Note: the PDK is modified. The flow below ran on IHP SG13G2 with a modified .lib file, in which the cells' delays, pin capacitances and power were randomly rescaled. The results are therefore not those of the original IHP SG13G2. The other PDK files (.lef, .gds, wire RC) are unchanged.

--- src/rtl/logic_chan_bank.sv ---
// logic_chan_bank: NUM_CH-channel holding-register bank with load/shift writes, registered reads and sequenced clear.
module logic_chan_bank #(
  parameter int WIDTH = 4,
  parameter int NUM_CH = 4,
  localparam int CH_W = (NUM_CH > 1) ? $clog2(NUM_CH) : 1
) (
  input  logic              clk,
  input  logic              rst,
  input  logic              clr,
  input  logic              wr_valid,
  output logic              wr_ready,
  input  logic              wr_mode,
  input  logic [CH_W-1:0]   wr_ch,
  input  logic [WIDTH-1:0]  wr_data,
  input  logic              rd_en,
  input  logic [CH_W-1:0]   rd_ch,
  output logic              rd_ack,
  output logic              rd_hit,
  output logic [WIDTH-1:0]  rd_data,
  output logic [NUM_CH-1:0] ch_valid,
  output logic [NUM_CH-1:0] en,
  output logic              err
);
  typedef enum logic {IDLE, CLEAR} state_t;
  state_t state_q, state_d;
  logic [CH_W-1:0] idx_q, idx_d;
  logic [NUM_CH-1:0][WIDTH-1:0] data_q, data_d;
  logic [NUM_CH-1:0] ch_valid_q, ch_valid_d;
  logic rd_ack_q, rd_ack_d, rd_hit_q, rd_hit_d, err_q, err_d, wr_ok, wr_hit;
  logic [WIDTH-1:0] rd_data_q, rd_data_d;
  assign wr_ready = (state_q == IDLE) && !clr;
  assign wr_ok = wr_valid && wr_ready;
  assign rd_ack = rd_ack_q;
  assign rd_hit = rd_hit_q;
  assign rd_data = rd_data_q;
  assign ch_valid = ch_valid_q;
  assign err = err_q;
  always_comb begin
    state_d = state_q;
    idx_d = idx_q;
    data_d = data_q;
    ch_valid_d = ch_valid_q;
    wr_hit = 1'b0;
    rd_ack_d = rd_en;
    rd_hit_d = 1'b0;
    rd_data_d = '0;
    for (int i = 0; i < NUM_CH; i++) begin
      en[i] = data_q[i][0] & ch_valid_q[i];
      // reads sample the current contents, so a same-cycle write is not visible
      if (rd_en && rd_ch == CH_W'(i) && ch_valid_q[i]) begin
        rd_hit_d = 1'b1;
        rd_data_d = data_q[i];
      end
      if (wr_ch == CH_W'(i)) wr_hit = 1'b1;
      if (wr_ok && wr_ch == CH_W'(i)) begin
        data_d[i] = wr_mode ? {(ch_valid_q[i] ? data_q[i][WIDTH-2:0] : {(WIDTH-1){1'b0}}), wr_data[0]} : wr_data;
        ch_valid_d[i] = 1'b1;
      end
      if (state_q == CLEAR && idx_q == CH_W'(i)) begin
        data_d[i] = '0;
        ch_valid_d[i] = 1'b0;
      end
    end
    err_d = wr_ok && !wr_hit;
    if (state_q == IDLE && clr) begin
      state_d = CLEAR;
      idx_d = '0;
    end
    if (state_q == CLEAR) begin
      idx_d = idx_q + 1'b1;
      state_d = (idx_q == CH_W'(NUM_CH - 1)) ? IDLE : CLEAR;
    end
  end
  always_ff @(posedge clk or posedge rst) begin
    if (rst) begin
      state_q <= IDLE;
      idx_q <= '0;
      data_q <= '0;
      ch_valid_q <= '0;
      rd_ack_q <= 1'b0;
      rd_hit_q <= 1'b0;
      rd_data_q <= '0;
      err_q <= 1'b0;
    end else begin
      state_q <= state_d;
      idx_q <= idx_d;
      data_q <= data_d;
      ch_valid_q <= ch_valid_d;
      rd_ack_q <= rd_ack_d;
      rd_hit_q <= rd_hit_d;
      rd_data_q <= rd_data_d;
      err_q <= err_d;
    end
  end
endmodule

--- config.mk ---
export PLATFORM = ihp-sg13g2
export DESIGN_NAME = logic_chan_bank
export DESIGN_NICKNAME = d
export VERILOG_FILES = /design/src/rtl/logic_chan_bank.sv
export SDC_FILE = /design/constraint.sdc
export NUM_CORES = 1
export LEC_CHECK = 0
export ABC_AREA = 1
export BUFFER_PORTS_ARGS = -buffer_cell sg13g2_buf_2
export CAP_MARGIN = 20
export CORE_AREA = 20 20 90 93
export CTS_BUF_LIST = sg13g2_buf_16
export CTS_CLUSTER_DIAMETER = 40
export CTS_CLUSTER_SIZE = 8
export DETAILED_ROUTE_END_ITERATION = 12
export DIE_AREA = 0 0 110 113
export LIB_FILES = /design/modified/sg13g2_stdcell_typ_1p20V_25C.lib
export PLACE_DENSITY = 0.83
export SYNTH_ARGS = -nofsm -noshare
export SYNTH_HDL_FRONTEND = slang
export SYNTH_SLANG_ARGS = --single-unit
--- constraint.sdc ---
create_clock -name clk -period 1.7 [get_ports clk]
set_input_delay 0.085 -clock clk [delete_from_list [all_inputs] [get_ports clk]]
set_output_delay 0.085 -clock clk [all_outputs]
set_load 0.05 [all_outputs]
--- ihp-sg13g2_excerpts/config.mk ---
# From ihp-sg13g2/config.mk (excerpt)
# The design's config.mk overrides what is set with ?=.
export DONT_USE_CELLS += \
sg13g2_lgcp_1 \
sg13g2_sighold \
sg13g2_slgcp_1 \
sg13g2_dfrbp_2
export IO_PLACER_V ?= Metal2
export IO_PLACER_H ?= Metal3
export MIN_ROUTING_LAYER    ?= Metal2
export MAX_ROUTING_LAYER    ?= Metal5
--- ihp-sg13g2_excerpts/tech.lef ---
# From ihp-sg13g2/lef/sg13g2_tech.lef (excerpt)
LAYER Metal1
  TYPE ROUTING ;
  DIRECTION HORIZONTAL ;
  PITCH 0.42 ;
  WIDTH 0.16 ;
END Metal1
LAYER Metal2
  TYPE ROUTING ;
  DIRECTION VERTICAL ;
  PITCH 0.48 ;
  WIDTH 0.20 ;
END Metal2
LAYER Metal3
  TYPE ROUTING ;
  DIRECTION HORIZONTAL ;
  PITCH 0.42 ;
  WIDTH 0.20 ;
END Metal3
LAYER Metal4
  TYPE ROUTING ;
  DIRECTION VERTICAL ;
  PITCH 0.48 ;
  WIDTH 0.20 ;
END Metal4
LAYER Metal5
  TYPE ROUTING ;
  DIRECTION HORIZONTAL ;
  PITCH 0.42 ;
  WIDTH 0.20 ;
END Metal5
# From ihp-sg13g2/lef/sg13g2_stdcell.lef (excerpt)
SITE CoreSite
  CLASS CORE ;
  SIZE 0.48 BY 3.78 ;
END CoreSite
--- ihp-sg13g2_excerpts/setRC.tcl ---
# From ihp-sg13g2/setRC.tcl (excerpt)
# Resistance in kohm and capacitance in pF, per um of wire. Final timing uses extracted values instead.
set_layer_rc -layer Metal2 -resistance 2.53519E-03 -capacitance 1.69121E-04
set_layer_rc -layer Metal3 -resistance 1.54329E-03 -capacitance 1.82832E-04
set_layer_rc -layer Metal4 -resistance 6.31424E-04 -capacitance 1.66454E-04
set_layer_rc -layer Metal5 -resistance 6.84051E-04 -capacitance 8.57431E-05
set_wire_rc -signal -resistance 2.07259E-03 -capacitance 1.73072E-04
set_wire_rc -clock -resistance 2.48603E-03 -capacitance 1.44812E-04
--- ihp-sg13g2_excerpts/modified/cells.lib ---
/* modified .lib (not the original values) */
/* Excerpt of the modified library that the flow read. It holds, for a selection of cell families,
   the type with the most instances after synthesis of run 1. It also covers part of the worst setup
   path after synthesis of run 1. Some of that path's arcs have their delay table, with only the
   index points near the path's slews and loads. Further tables are examples, with their first few
   index points only. Other cells, attributes and tables are omitted. */
/* /design/modified/sg13g2_stdcell_typ_1p20V_25C.lib (modified) */
library (sg13g2_stdcell_typ_1p20V_25C) {
  delay_model : table_lookup;
  capacitive_load_unit (1,pf);
  leakage_power_unit : "1pW";
  time_unit : "1ns";
  voltage_unit : "1V";
  nom_voltage : 1.2;
  power_lut_template (POWER_7x7ds1) {
    variable_1 : input_transition_time;
    variable_2 : total_output_net_capacitance;
  }
  lu_table_template (TIMING_DELAY_7x7ds1) {
    variable_1 : input_net_transition;
    variable_2 : total_output_net_capacitance;
  }
  power_lut_template (passive_POWER_7x1ds1) {
    variable_1 : input_transition_time;
  }
  cell (sg13g2_a21oi_1) {
    area : 9.072;
    cell_leakage_power : 122.49;
    pin (Y) {
      direction : "output";
      function : "!((A1*A2)+B1)";
      timing () {
        related_pin : "A1";
        timing_sense : negative_unate;
        timing_type : combinational;
        cell_rise (TIMING_DELAY_7x7ds1) {
          index_1 ("0.0186, 0.0966");
          index_2 ("0.001, 0.0234, 0.039");
          values ( \
            "0.0361209, 0.137601, 0.206927", \
            "0.0559388, 0.162595, 0.232247" \
          );
        }
      }
    }
    pin (A1) {
      direction : "input";
      capacitance : 0.00385782;
    }
    pin (A2) {
      direction : "input";
      capacitance : 0.00390335;
    }
    pin (B1) {
      direction : "input";
      capacitance : 0.00368421;
    }
  }
  cell (sg13g2_buf_2) {
    area : 9.072;
    cell_leakage_power : 152.498;
    pin (X) {
      direction : "output";
      function : "A";
      timing () {
        related_pin : "A";
        timing_sense : positive_unate;
        timing_type : combinational;
        cell_rise (TIMING_DELAY_7x7ds1) {
          index_1 ("0.0186, 0.0966, 0.174");
          index_2 ("0.001, 0.0468");
          values ( \
            "0.0375658, 0.0845553", \
            "0.0626506, 0.110364", \
            "0.0788811, 0.127587" \
          );
        }
      }
    }
    pin (A) {
      direction : "input";
      capacitance : 0.00335265;
    }
  }
  cell (sg13g2_dfrbpq_1) {
    area : 48.9888;
    cell_leakage_power : 561.568;
    pin (Q) {
      direction : "output";
      function : "IQ";
      timing () {
        related_pin : "CLK";
        timing_sense : non_unate;
        timing_type : rising_edge;
        cell_rise (TIMING_DELAY_7x7ds1) {
          index_1 ("0.0186, 0.0966");
          index_2 ("0.039, 0.0648");
          values ( \
            "0.172167, 0.218882", \
            "0.197037, 0.24352" \
          );
        }
      }
    }
    pin (CLK) {
      direction : "input";
      capacitance : 0.00354519;
      internal_power () {
        rise_power (passive_POWER_7x1ds1) {
          index_1 ("0.0186, 0.0966, 0.174");
          values ( \
            "0.0153551, 0.0148181, 0.0148548" \
          );
        }
      }
    }
    pin (D) {
      direction : "input";
      capacitance : 0.00181711;
    }
    pin (RESET_B) {
      direction : "input";
      capacitance : 0.00651092;
    }
    ff (IQ,IQN) {
      clear : "RESET_B'";
      clocked_on : "CLK";
      next_state : "D";
    }
  }
  cell (sg13g2_inv_1) {
    area : 5.4432;
    cell_leakage_power : 47.8824;
    pin (Y) {
      direction : "output";
      function : "!(A)";
      timing () {
        related_pin : "A";
        timing_sense : negative_unate;
        timing_type : combinational;
        cell_fall (TIMING_DELAY_7x7ds1) {
          index_1 ("0.0186, 0.0966, 0.174");
          index_2 ("0.001, 0.0234, 0.039");
          values ( \
            "0.0214745, 0.0779201, 0.115137", \
            "0.0428589, 0.127278, 0.167921", \
            "0.0544393, 0.164047, 0.211866" \
          );
        }
      }
    }
    pin (A) {
      direction : "input";
      capacitance : 0.00338359;
    }
  }
  cell (sg13g2_nand2_1) {
    area : 7.2576;
    cell_leakage_power : 46.31;
    pin (Y) {
      direction : "output";
      function : "!(A*B)";
      timing () {
        related_pin : "A";
        timing_sense : negative_unate;
        timing_type : combinational;
        cell_rise (TIMING_DELAY_7x7ds1) {
          index_1 ("0.0186, 0.0966");
          index_2 ("0.001, 0.0234");
          values ( \
            "0.0161298, 0.0616708", \
            "0.031031, 0.0919542" \
          );
        }
        cell_fall (TIMING_DELAY_7x7ds1) {
          index_1 ("0.0966, 0.174, 0.3294, 0.6408");
          index_2 ("0.001, 0.0234");
          values ( \
            "0.0375812, 0.117575", \
            "0.0466986, 0.142851", \
            "0.0591671, 0.18258", \
            "0.076849, 0.241205" \
          );
        }
      }
      internal_power () {
        related_pin : "B";
        rise_power (POWER_7x7ds1) {
          index_1 ("0.0186, 0.0966");
          index_2 ("0.001, 0.0234");
          values ( \
            "0.00289641, 0.00311548", \
            "0.00266989, 0.00291335" \
          );
        }
      }
    }
    pin (A) {
      direction : "input";
      capacitance : 0.00398258;
    }
    pin (B) {
      direction : "input";
      capacitance : 0.00410981;
    }
  }
  cell (sg13g2_nor2_1) {
    area : 7.2576;
    cell_leakage_power : 69.6557;
    pin (Y) {
      direction : "output";
      function : "!(A+B)";
      timing () {
        related_pin : "A";
        timing_sense : negative_unate;
        timing_type : combinational;
        cell_rise (TIMING_DELAY_7x7ds1) {
          index_1 ("0.0186, 0.0966, 0.174");
          index_2 ("0.0234, 0.039, 0.0648");
          values ( \
            "0.112396, 0.170752, 0.267071", \
            "0.132626, 0.191179, 0.287888", \
            "0.150277, 0.209577, 0.306349" \
          );
        }
      }
      internal_power () {
        related_pin : "B";
        rise_power (POWER_7x7ds1) {
          index_1 ("0.0186, 0.0966, 0.174");
          index_2 ("0.001, 0.0234, 0.039");
          values ( \
            "0.00289849, 0.00344062, 0.00344388", \
            "0.00279025, 0.00311195, 0.00315804", \
            "0.0029902, 0.00308325, 0.00310796" \
          );
        }
      }
    }
    pin (A) {
      direction : "input";
      capacitance : 0.00328393;
    }
    pin (B) {
      direction : "input";
      capacitance : 0.00315258;
    }
  }
  cell (sg13g2_nor3_1) {
    area : 9.072;
    pin (Y) {
      direction : "output";
      function : "!(A+B+C)";
      timing () {
        related_pin : "C";
        timing_sense : negative_unate;
        timing_type : combinational;
        cell_rise (TIMING_DELAY_7x7ds1) {
          index_1 ("0.0186, 0.0966, 0.174");
          index_2 ("0.001, 0.0234");
          values ( \
            "0.0357305, 0.166337", \
            "0.0519532, 0.185458", \
            "0.0626585, 0.205171" \
          );
        }
      }
    }
    pin (A) {
      direction : "input";
      capacitance : 0.00325186;
    }
    pin (B) {
      direction : "input";
      capacitance : 0.00326404;
    }
    pin (C) {
      direction : "input";
      capacitance : 0.00313066;
    }
  }
  cell (sg13g2_o21ai_1) {
    area : 9.072;
    cell_leakage_power : 73.4512;
    pin (Y) {
      direction : "output";
      function : "!((A1+A2)*B1)";
      timing () {
        related_pin : "A1";
        timing_sense : negative_unate;
        timing_type : combinational;
        cell_rise (TIMING_DELAY_7x7ds1) {
          index_1 ("0.0186, 0.0966, 0.174");
          index_2 ("0.001, 0.0234, 0.039");
          values ( \
            "0.0494627, 0.165484, 0.244928", \
            "0.0705577, 0.189464, 0.269117", \
            "0.0842742, 0.209986, 0.289931" \
          );
        }
      }
    }
    pin (A1) {
      direction : "input";
      capacitance : 0.00370871;
    }
    pin (A2) {
      direction : "input";
      capacitance : 0.00367466;
    }
    pin (B1) {
      direction : "input";
      capacitance : 0.00353059;
    }
  }
  cell (sg13g2_or2_1) {
    area : 9.072;
    cell_leakage_power : 64.3412;
    pin (X) {
      direction : "output";
      function : "(A+B)";
      timing () {
        related_pin : "A";
        timing_sense : positive_unate;
        timing_type : combinational;
        cell_rise (TIMING_DELAY_7x7ds1) {
          index_1 ("0.0186, 0.0966, 0.174");
          index_2 ("0.001, 0.0234");
          values ( \
            "0.0360747, 0.0782982", \
            "0.0598595, 0.102418", \
            "0.0751981, 0.118313" \
          );
        }
      }
    }
    pin (A) {
      direction : "input";
      capacitance : 0.00320937;
    }
    pin (B) {
      direction : "input";
      capacitance : 0.00298626;
    }
  }
  cell (sg13g2_tielo) {
    area : 7.2576;
    cell_leakage_power : 33.5518;
    pin (L_LO) {
      direction : "output";
      function : "0";
    }
  }
}
(results with the modified .lib)
== The excerpt's cells in the synthesized netlist of run 1 ==
Cells by type
  nand2_1: count 47, area 341.1 um^2
  nor2_1: count 37, area 268.5 um^2
  dfrbpq_1: count 29, area 1420.7 um^2
  inv_1: count 25, area 136.1 um^2
  nor3_1: count 12, area 108.9 um^2
  o21ai_1: count 9, area 81.6 um^2
  a21oi_1: count 4, area 36.3 um^2
  buf_2: count 1, area 9.1 um^2
  or2_1: count 1, area 9.1 um^2
  tielo: count 1, area 7.3 um^2
  types not in the excerpt (8): count 29, area 310.3 um^2
  total: count 195, area 2728.9 um^2

== Worst setup path after synthesis of run 1, arc by arc ==
No wires, ideal clock.
Start of the path
  kind: flip-flop to flip-flop
  launch clock arrival: 0.0000 ns
Arc by arc
  dfrbpq_1: arc CLK to Q, edge in and out rise to rise, input transition 0.0000 ns, output load 0.0618 pF, arc delay 0.2076 ns, output arrival 0.2076 ns
  inv_1: arc A to Y, edge in and out rise to fall, input transition 0.1670 ns, output load 0.0072 pF, arc delay 0.0829 ns, output arrival 0.2905 ns
  nor2_1: arc A to Y, edge in and out fall to rise, input transition 0.0592 ns, output load 0.0540 pF, arc delay 0.2376 ns, output arrival 0.5281 ns
  nand2_1: arc A to Y, edge in and out rise to fall, input transition 0.2946 ns, output load 0.0039 pF, arc delay 0.0717 ns, output arrival 0.5998 ns
  nand2_1: arc A to Y, edge in and out fall to rise, input transition 0.0558 ns, output load 0.0032 pF, arc delay 0.0286 ns, output arrival 0.6284 ns
  nor2_1: arc A to Y, edge in and out rise to fall, input transition 0.0266 ns, output load 0.0030 pF, arc delay 0.0213 ns, output arrival 0.6496 ns
  nor3_1: arc C to Y, edge in and out fall to rise, input transition 0.0160 ns, output load 0.0018 pF, arc delay 0.0399 ns, output arrival 0.6895 ns
At the end point
  data arrival time: 0.6895 ns
  data required time: 1.6202 ns
  path slack: 0.9307 ns

(results with the modified .lib)
==> qor.csv, run 1 <==
metric;value;unit
core;4740;um2
clock_path_buffers;2;
drv_fanout;0;
critPathMaxFanout;8;
path_clk_slew;0.01;ns
slew_violations;0;
ys_ff_latch;29;
status;finished clean;
clockPowerShare;38.1;%
finalPower;3.56;mW
initial_utilization;57.6;%
critical_path.cell_chain;buf_2 > inv_1 > buf_1 > buf_1;
clock_sinks;29;
postCtsSetupBuffers;0;
grt_pass1_vias;1362;
endpoint;data_q[15]$_DFFE_PP0P_;
cts-root-buf;buf_16;
r2r_start;state_q$_DFF_PP0_;
synth_area_leaders;dfrbpq_1 52%, nand2_1 13%, nor2_1 9.8%;
power.density;1040;nW/um2
synth_cells;195;
drive_above_1_share;20.3;%
crit_path_end_kind;asynchronous set/reset pin;
hold_violations;0;
cap_violations;0;
drt_iter0_drc;76;
p_comb_share;14.8;%
worstSetupStartpointType;primary input;
syn_avg_cell_area;14.0;um2
syn_nets;209;
cts_resized;0;
drt.antenna.violating_nets;0;
htreeDepth;3;
routed_wl;5030;um
post_drt_via_cell_ratio;5.69;
worst_slack;1.02;ns
dp_hpwl;3940;um
fin_crit_sh;40.2;%
worst_slew_pin_slew;0.237;ns
synthToLayoutAreaGrowth;25.3;%
p_int;2.86;mW
hold_slack;0.0584;ns
crit_cells;4;
grt_max_degree;9;
final_nets;250;
io-pin-count;30;
grt_antenna_before_repair;0;
n_fill_cell;234;
drt_pre_antenna_iters;4;
synth_area;2730;um2
crit_top_cell;buf_1;
num_antenna_cells;0;
period_minus_slack;0.684;ns
crit_type;primary input to asynchronous set/reset pin;
leakagePower;73.9;nW
cp_num_buf_inv;4;
cts_tree;done;
place_area;3000;um2
place.gp.congestion;0.517;
peakVddDrop;8.84;mV
clock_latency;0.11;ns
rows;18;
finalSetupViolCount;0;
numCtsBuffers;9;
yosysSeqAreaShare;52.1;%
r2r_end;data_q[5]$_DFFE_PP0P_;
dpl_worst_slack;0.897;ns
grt_pass1_wl;8120;um
fmax;1460;MHz
grtUsageTotal;6.05;%
die_h;113;um
rsz0062_at_grt;false;
fin_skew;0.00234;ns
hold_class;primary input to flop;
hold_buffers;0;
numPortBuffers;28;
dieArea;12400;um2
synth_top_cell_by_area;dfrbpq_1;
r2r_slack;1.07;ns
p_sw;0.694;mW
critical_path.startpoint;rst;
synth_top_cell_area_share;52.1;%
crit_arrival;0.68;ns
routedWlPerCell;21.2;um
p_seq_share;47.1;%
tap_cells;0;
cp_slowest_cell;buf_1;
p_sw_share;19.5;%
yosys_warnings;1;
r2r_cells;6;
dr_total_vias;1348;
relSlewSlack;90.6;%
die_w;110;um
fin_setup_tns;0;ns
critical-path-max-stage-delay;0.19;ns
cp_top_family;buffers and inverters;
grt_overflow;0;
cp.required;1.70;ns
drc;0;
final_cell_area;3420;um2
yosysUniqueCellTypes;18;
-- metrics by stage --
stage / std cells / utilization (%)
after floorplan: 195 / -
after global placement: 225 / 63.3
after detailed placement: 225 / 63.3
after CTS: 237 / 72.2
after global routing: 237 / 72.2
final: 237 / 72.2
-- worst register-to-register path, stage delays in order, from the launching register on --
cell and delay, ns:
dfrbpq_1 0.12, nor2_2 0.11, nand2_2 0.09, nor2_2 0.11
nor2_2 0.06, nand2_1 0.03, nand2_1 0.03
-- logic make-up after synthesis --
| group | Yosys count | synth area share (%) |
|---|---|---|
| and+or+nand+nor | 124 | 37.5 |
| DFF | 29 | 52.1 |
| buffers and inverters | 28 | 5.85 |
| AOI/OAI and AO/OA | 13 | 4.32 |
| other | 1 | 0.266 |
-- metal layers --
layer   routed length (um)  global-route usage [%]
Metal2                2580                    15.6
Metal3                2270                    9.45
Metal4                 179                       0
Metal5                   0                       0
-- flip-flops by register name, indices dropped and copies added, names as in the netlist --
name	cells
rd_hit	1
data_q	16
ch_valid	4
state_q	1
idx_q	2
rd_ack	1
rd_data	4
-- worst min-delay path by stage --
stage / to / slack (ns) / from / cells after the start
2_1_floorplan: rd_ack$_DFF_PP0_ / 0.11 / rd_en / 0
3_3_place_gp: rd_ack$_DFF_PP0_ / 0.17 / rd_en / 1
3_5_place_dp: rd_ack$_DFF_PP0_ / 0.17 / rd_en / 1
4_1_cts: rd_ack$_DFF_PP0_ / 0.05 / rd_en / 1
5_1_grt: rd_ack$_DFF_PP0_ / 0.05 / rd_en / 1
6_report: rd_ack$_DFF_PP0_ / 0.06 / rd_en / 1
-- placed cells by master (no fill, tap or decap) --
master    count
nand2_2       1
buf_16        9
nor3_2        4
inv_1        28
nor2b_1      10
nand3_1       1
o21ai_1       9
buf_1         4
buf_2        28
a21oi_1       4
nor2_2        5
or2_1         1
nand2_1      47
dfrbpq_1     29
nor2_1       37
nand4_1       6
inv_2         1
tielo         1
nor3_1       12
-- power groups by stage --
stage	Sequential (mW)	Clock [mW]	Combinational [mW]
2_1_floorplan	1.72	0	0.330
3_3_place_gp	1.68	0	0.513
3_5_place_dp	1.68	0	0.517
4_1_cts	1.67	1.37	0.527
5_1_grt	1.69	1.40	0.573
6_report	1.67	1.36	0.526
-- cell usage after synthesis, drive strengths merged --
cell and instances:
nand2 48, nor2 42, dfrbpq 29, inv 26, nor3 16, nor2b 10
o21ai 9, nand4 6, a21oi 4, buf 2, nand3 1, or2 1
tielo 1
-- area by class of cell --
cell class	instances	area [um2]	share of cell area (%)
Clock inverter	3	16.3	0.477
Tie cell	1	7.26	0.212
Clock buffer	9	408	11.9
Inverter	26	143	4.19
Timing Repair Buffer	32	283	8.28
Multi-Input combinational cell	137	1140	33.4
Sequential cell	29	1420	41.5
Note: power is estimated with default switching activity, not from simulation.
==> inputs of run 2 (changes only) <==
CORE_AREA = 20 20 100 88   (was 20 20 90 93)
DIE_AREA = 0 0 120 108   (was 0 0 110 113)
PLACE_DENSITY = 0.79   (was 0.83)
clock period = 0.8 ns   (was 1.7 ns; I/O delays follow)
(results with the modified .lib)
==> qor.csv, run 2 (synthesized netlist as in run 1, its figures left out) <==
metric;value;unit
routedWlPerCell;24.1;um
grt_max_degree;9;
final_common_cell;nand2_1;
grtUsageTotal;6.51;%
grt_antenna_before_repair;0;
core;5120;um2
finalSetupViolCount;0;
r2r_cells;6;
numPortBuffers;28;
layout_common_cells;47 x nand2_1, 37 x nor2_1, 29 x dfrbpq_1;
dpl_worst_slack;0.164;ns
crit_top_cell;nor2_1;
drt_pre_antenna_iters;4;
slew_violations;0;
drc;0;
cap_violations;0;
post_drt_via_cell_ratio;5.85;
drive_above_1_share;20.5;%
cp_num_buf_inv;2;
critical-path-max-stage-delay;0.23;ns
fmax;1540;MHz
die_w;120;um
synthToLayoutAreaGrowth;26.3;%
dr_total_vias;1399;
dp_hpwl;4380;um
cts-root-buf;buf_16;
path_clk_slew;0.01;ns
hold_depth;3;
drt_iter0_drc;99;
fin_crit_sh;81.4;%
rows;17;
peakVddDrop;10.6;mV
htreeDepth;3;
cts_tree;done;
critical_path.cell_chain;dlygate4sd3_1 > buf_2 > nand4_1 > nor2_1 > nor2_1 > nand2_1;
crit_type;primary input to flop;
grt_overflow;0;
dieArea;13000;um2
final_nets;252;
crit_cells;6;
worst_slack;0.149;ns
period_minus_slack;0.651;ns
initial_utilization;53.3;%
worst_slew_pin_slew;0.220;ns
ff_latch_area;1420;um2
place.gp.congestion;0.502;
worstSetupStartpointType;primary input;
crit_path_end_kind;flop;
fin_skew;0.00316;ns
io-pin-count;30;
cp.required;0.83;ns
relSlewSlack;91.2;%
postCtsSetupBuffers;0;
critPathMaxFanout;5;
top_register;data_q;
rsz0062_at_grt;false;
grt_pass1_wl;8990;um
die_h;108;um
leakagePower;87.5;nW
n_fill_cell;265;
routed_wl;5760;um
hold_violations;0;
cts_resized;0;
cp_slowest_cell;dlygate4sd3_1;
multi_input_area;1140;um2
num_antenna_cells;0;
tap_cells;0;
clock_sinks;29;
clock_path_buffers;2;
drt.antenna.violating_nets;0;
hold_buffers;0;
crit_arrival;0.69;ns
fin_setup_tns;0;ns
drv_fanout;0;
hold_class;primary input to flop;
cp_top_family;simple AND/OR/NAND/NOR gates;
grt_pass1_vias;1391;
power.density;2210;nW/um2
numCtsBuffers;9;
largest_reg_flops;16;
clock_latency;0.11;ns
status;finished clean;
run 2: cell types whose count changed in the layout (fill, tap and decap cells not counted), sizes merged:
cell	delta
dlygate4sd3	+1
buf	+1
run 2: final timing paths:
path,slack [ns],end,startpoint
max,0.15,rd_data[1]$_DFF_PP0_,rd_en
min,0.08,data_q[4]$_DFFE_PP0P_,wr_data[0]
max reg2reg,0.16,data_q[4]$_DFFE_PP0P_,state_q$_DFF_PP0_
min reg2reg,0.19,data_q[3]$_DFFE_PP0P_,data_q[3]$_DFFE_PP0P_
max in group asynchronous,0.45,data_q[11]$_DFFE_PP0P_,rst
min in group asynchronous,0.14,data_q[4]$_DFFE_PP0P_,rst
run 2: stage by stage:
stage	power, mW	hold WS (ns)	utilization (%)	instance area [um2]	cells
6_report	7.60	0.0787	67.3	3450	239
5_1_grt	7.81	0.0722	67.3	3450	239
4_1_cts	7.61	0.00189	67.0	3430	238
3_5_place_dp	4.69	0.123	58.7	3000	226
3_3_place_gp	4.66	0.122	58.7	3000	226
2_1_floorplan	4.36	0.0609	-	2730	195
run 2: tightest hold or removal path, stage by stage:
cell	delay (ns)
buf_2	0.06
nand2_1	0.03
nand2_1	0.04
run 2: report_power, final:
part           total [mW]  switching (mW)  internal [mW]
registers            3.56           0.154           3.41
clock network        2.92           0.662           2.25
logic                1.12           0.700          0.421
total                7.60            1.52           6.09
run 2: cell type report:
class,instances,area share (%)
sequential,29,41.2
multi-input combinational,137,33.1
clock buffer,9,11.8
timing repair buffer,34,8.90
inverter,26,4.21
clock inverter,3,0.474
tie,1,0.211
run 2: layer usage:
layer   GRT usage, %  vias to the layer above  routed length (um)
Metal1             -                      719                   -
Metal2          16.5                      638                3030
Metal3          9.97                       42                2520
Metal4         0.320                        0                 215
Metal5             0                        -                   0
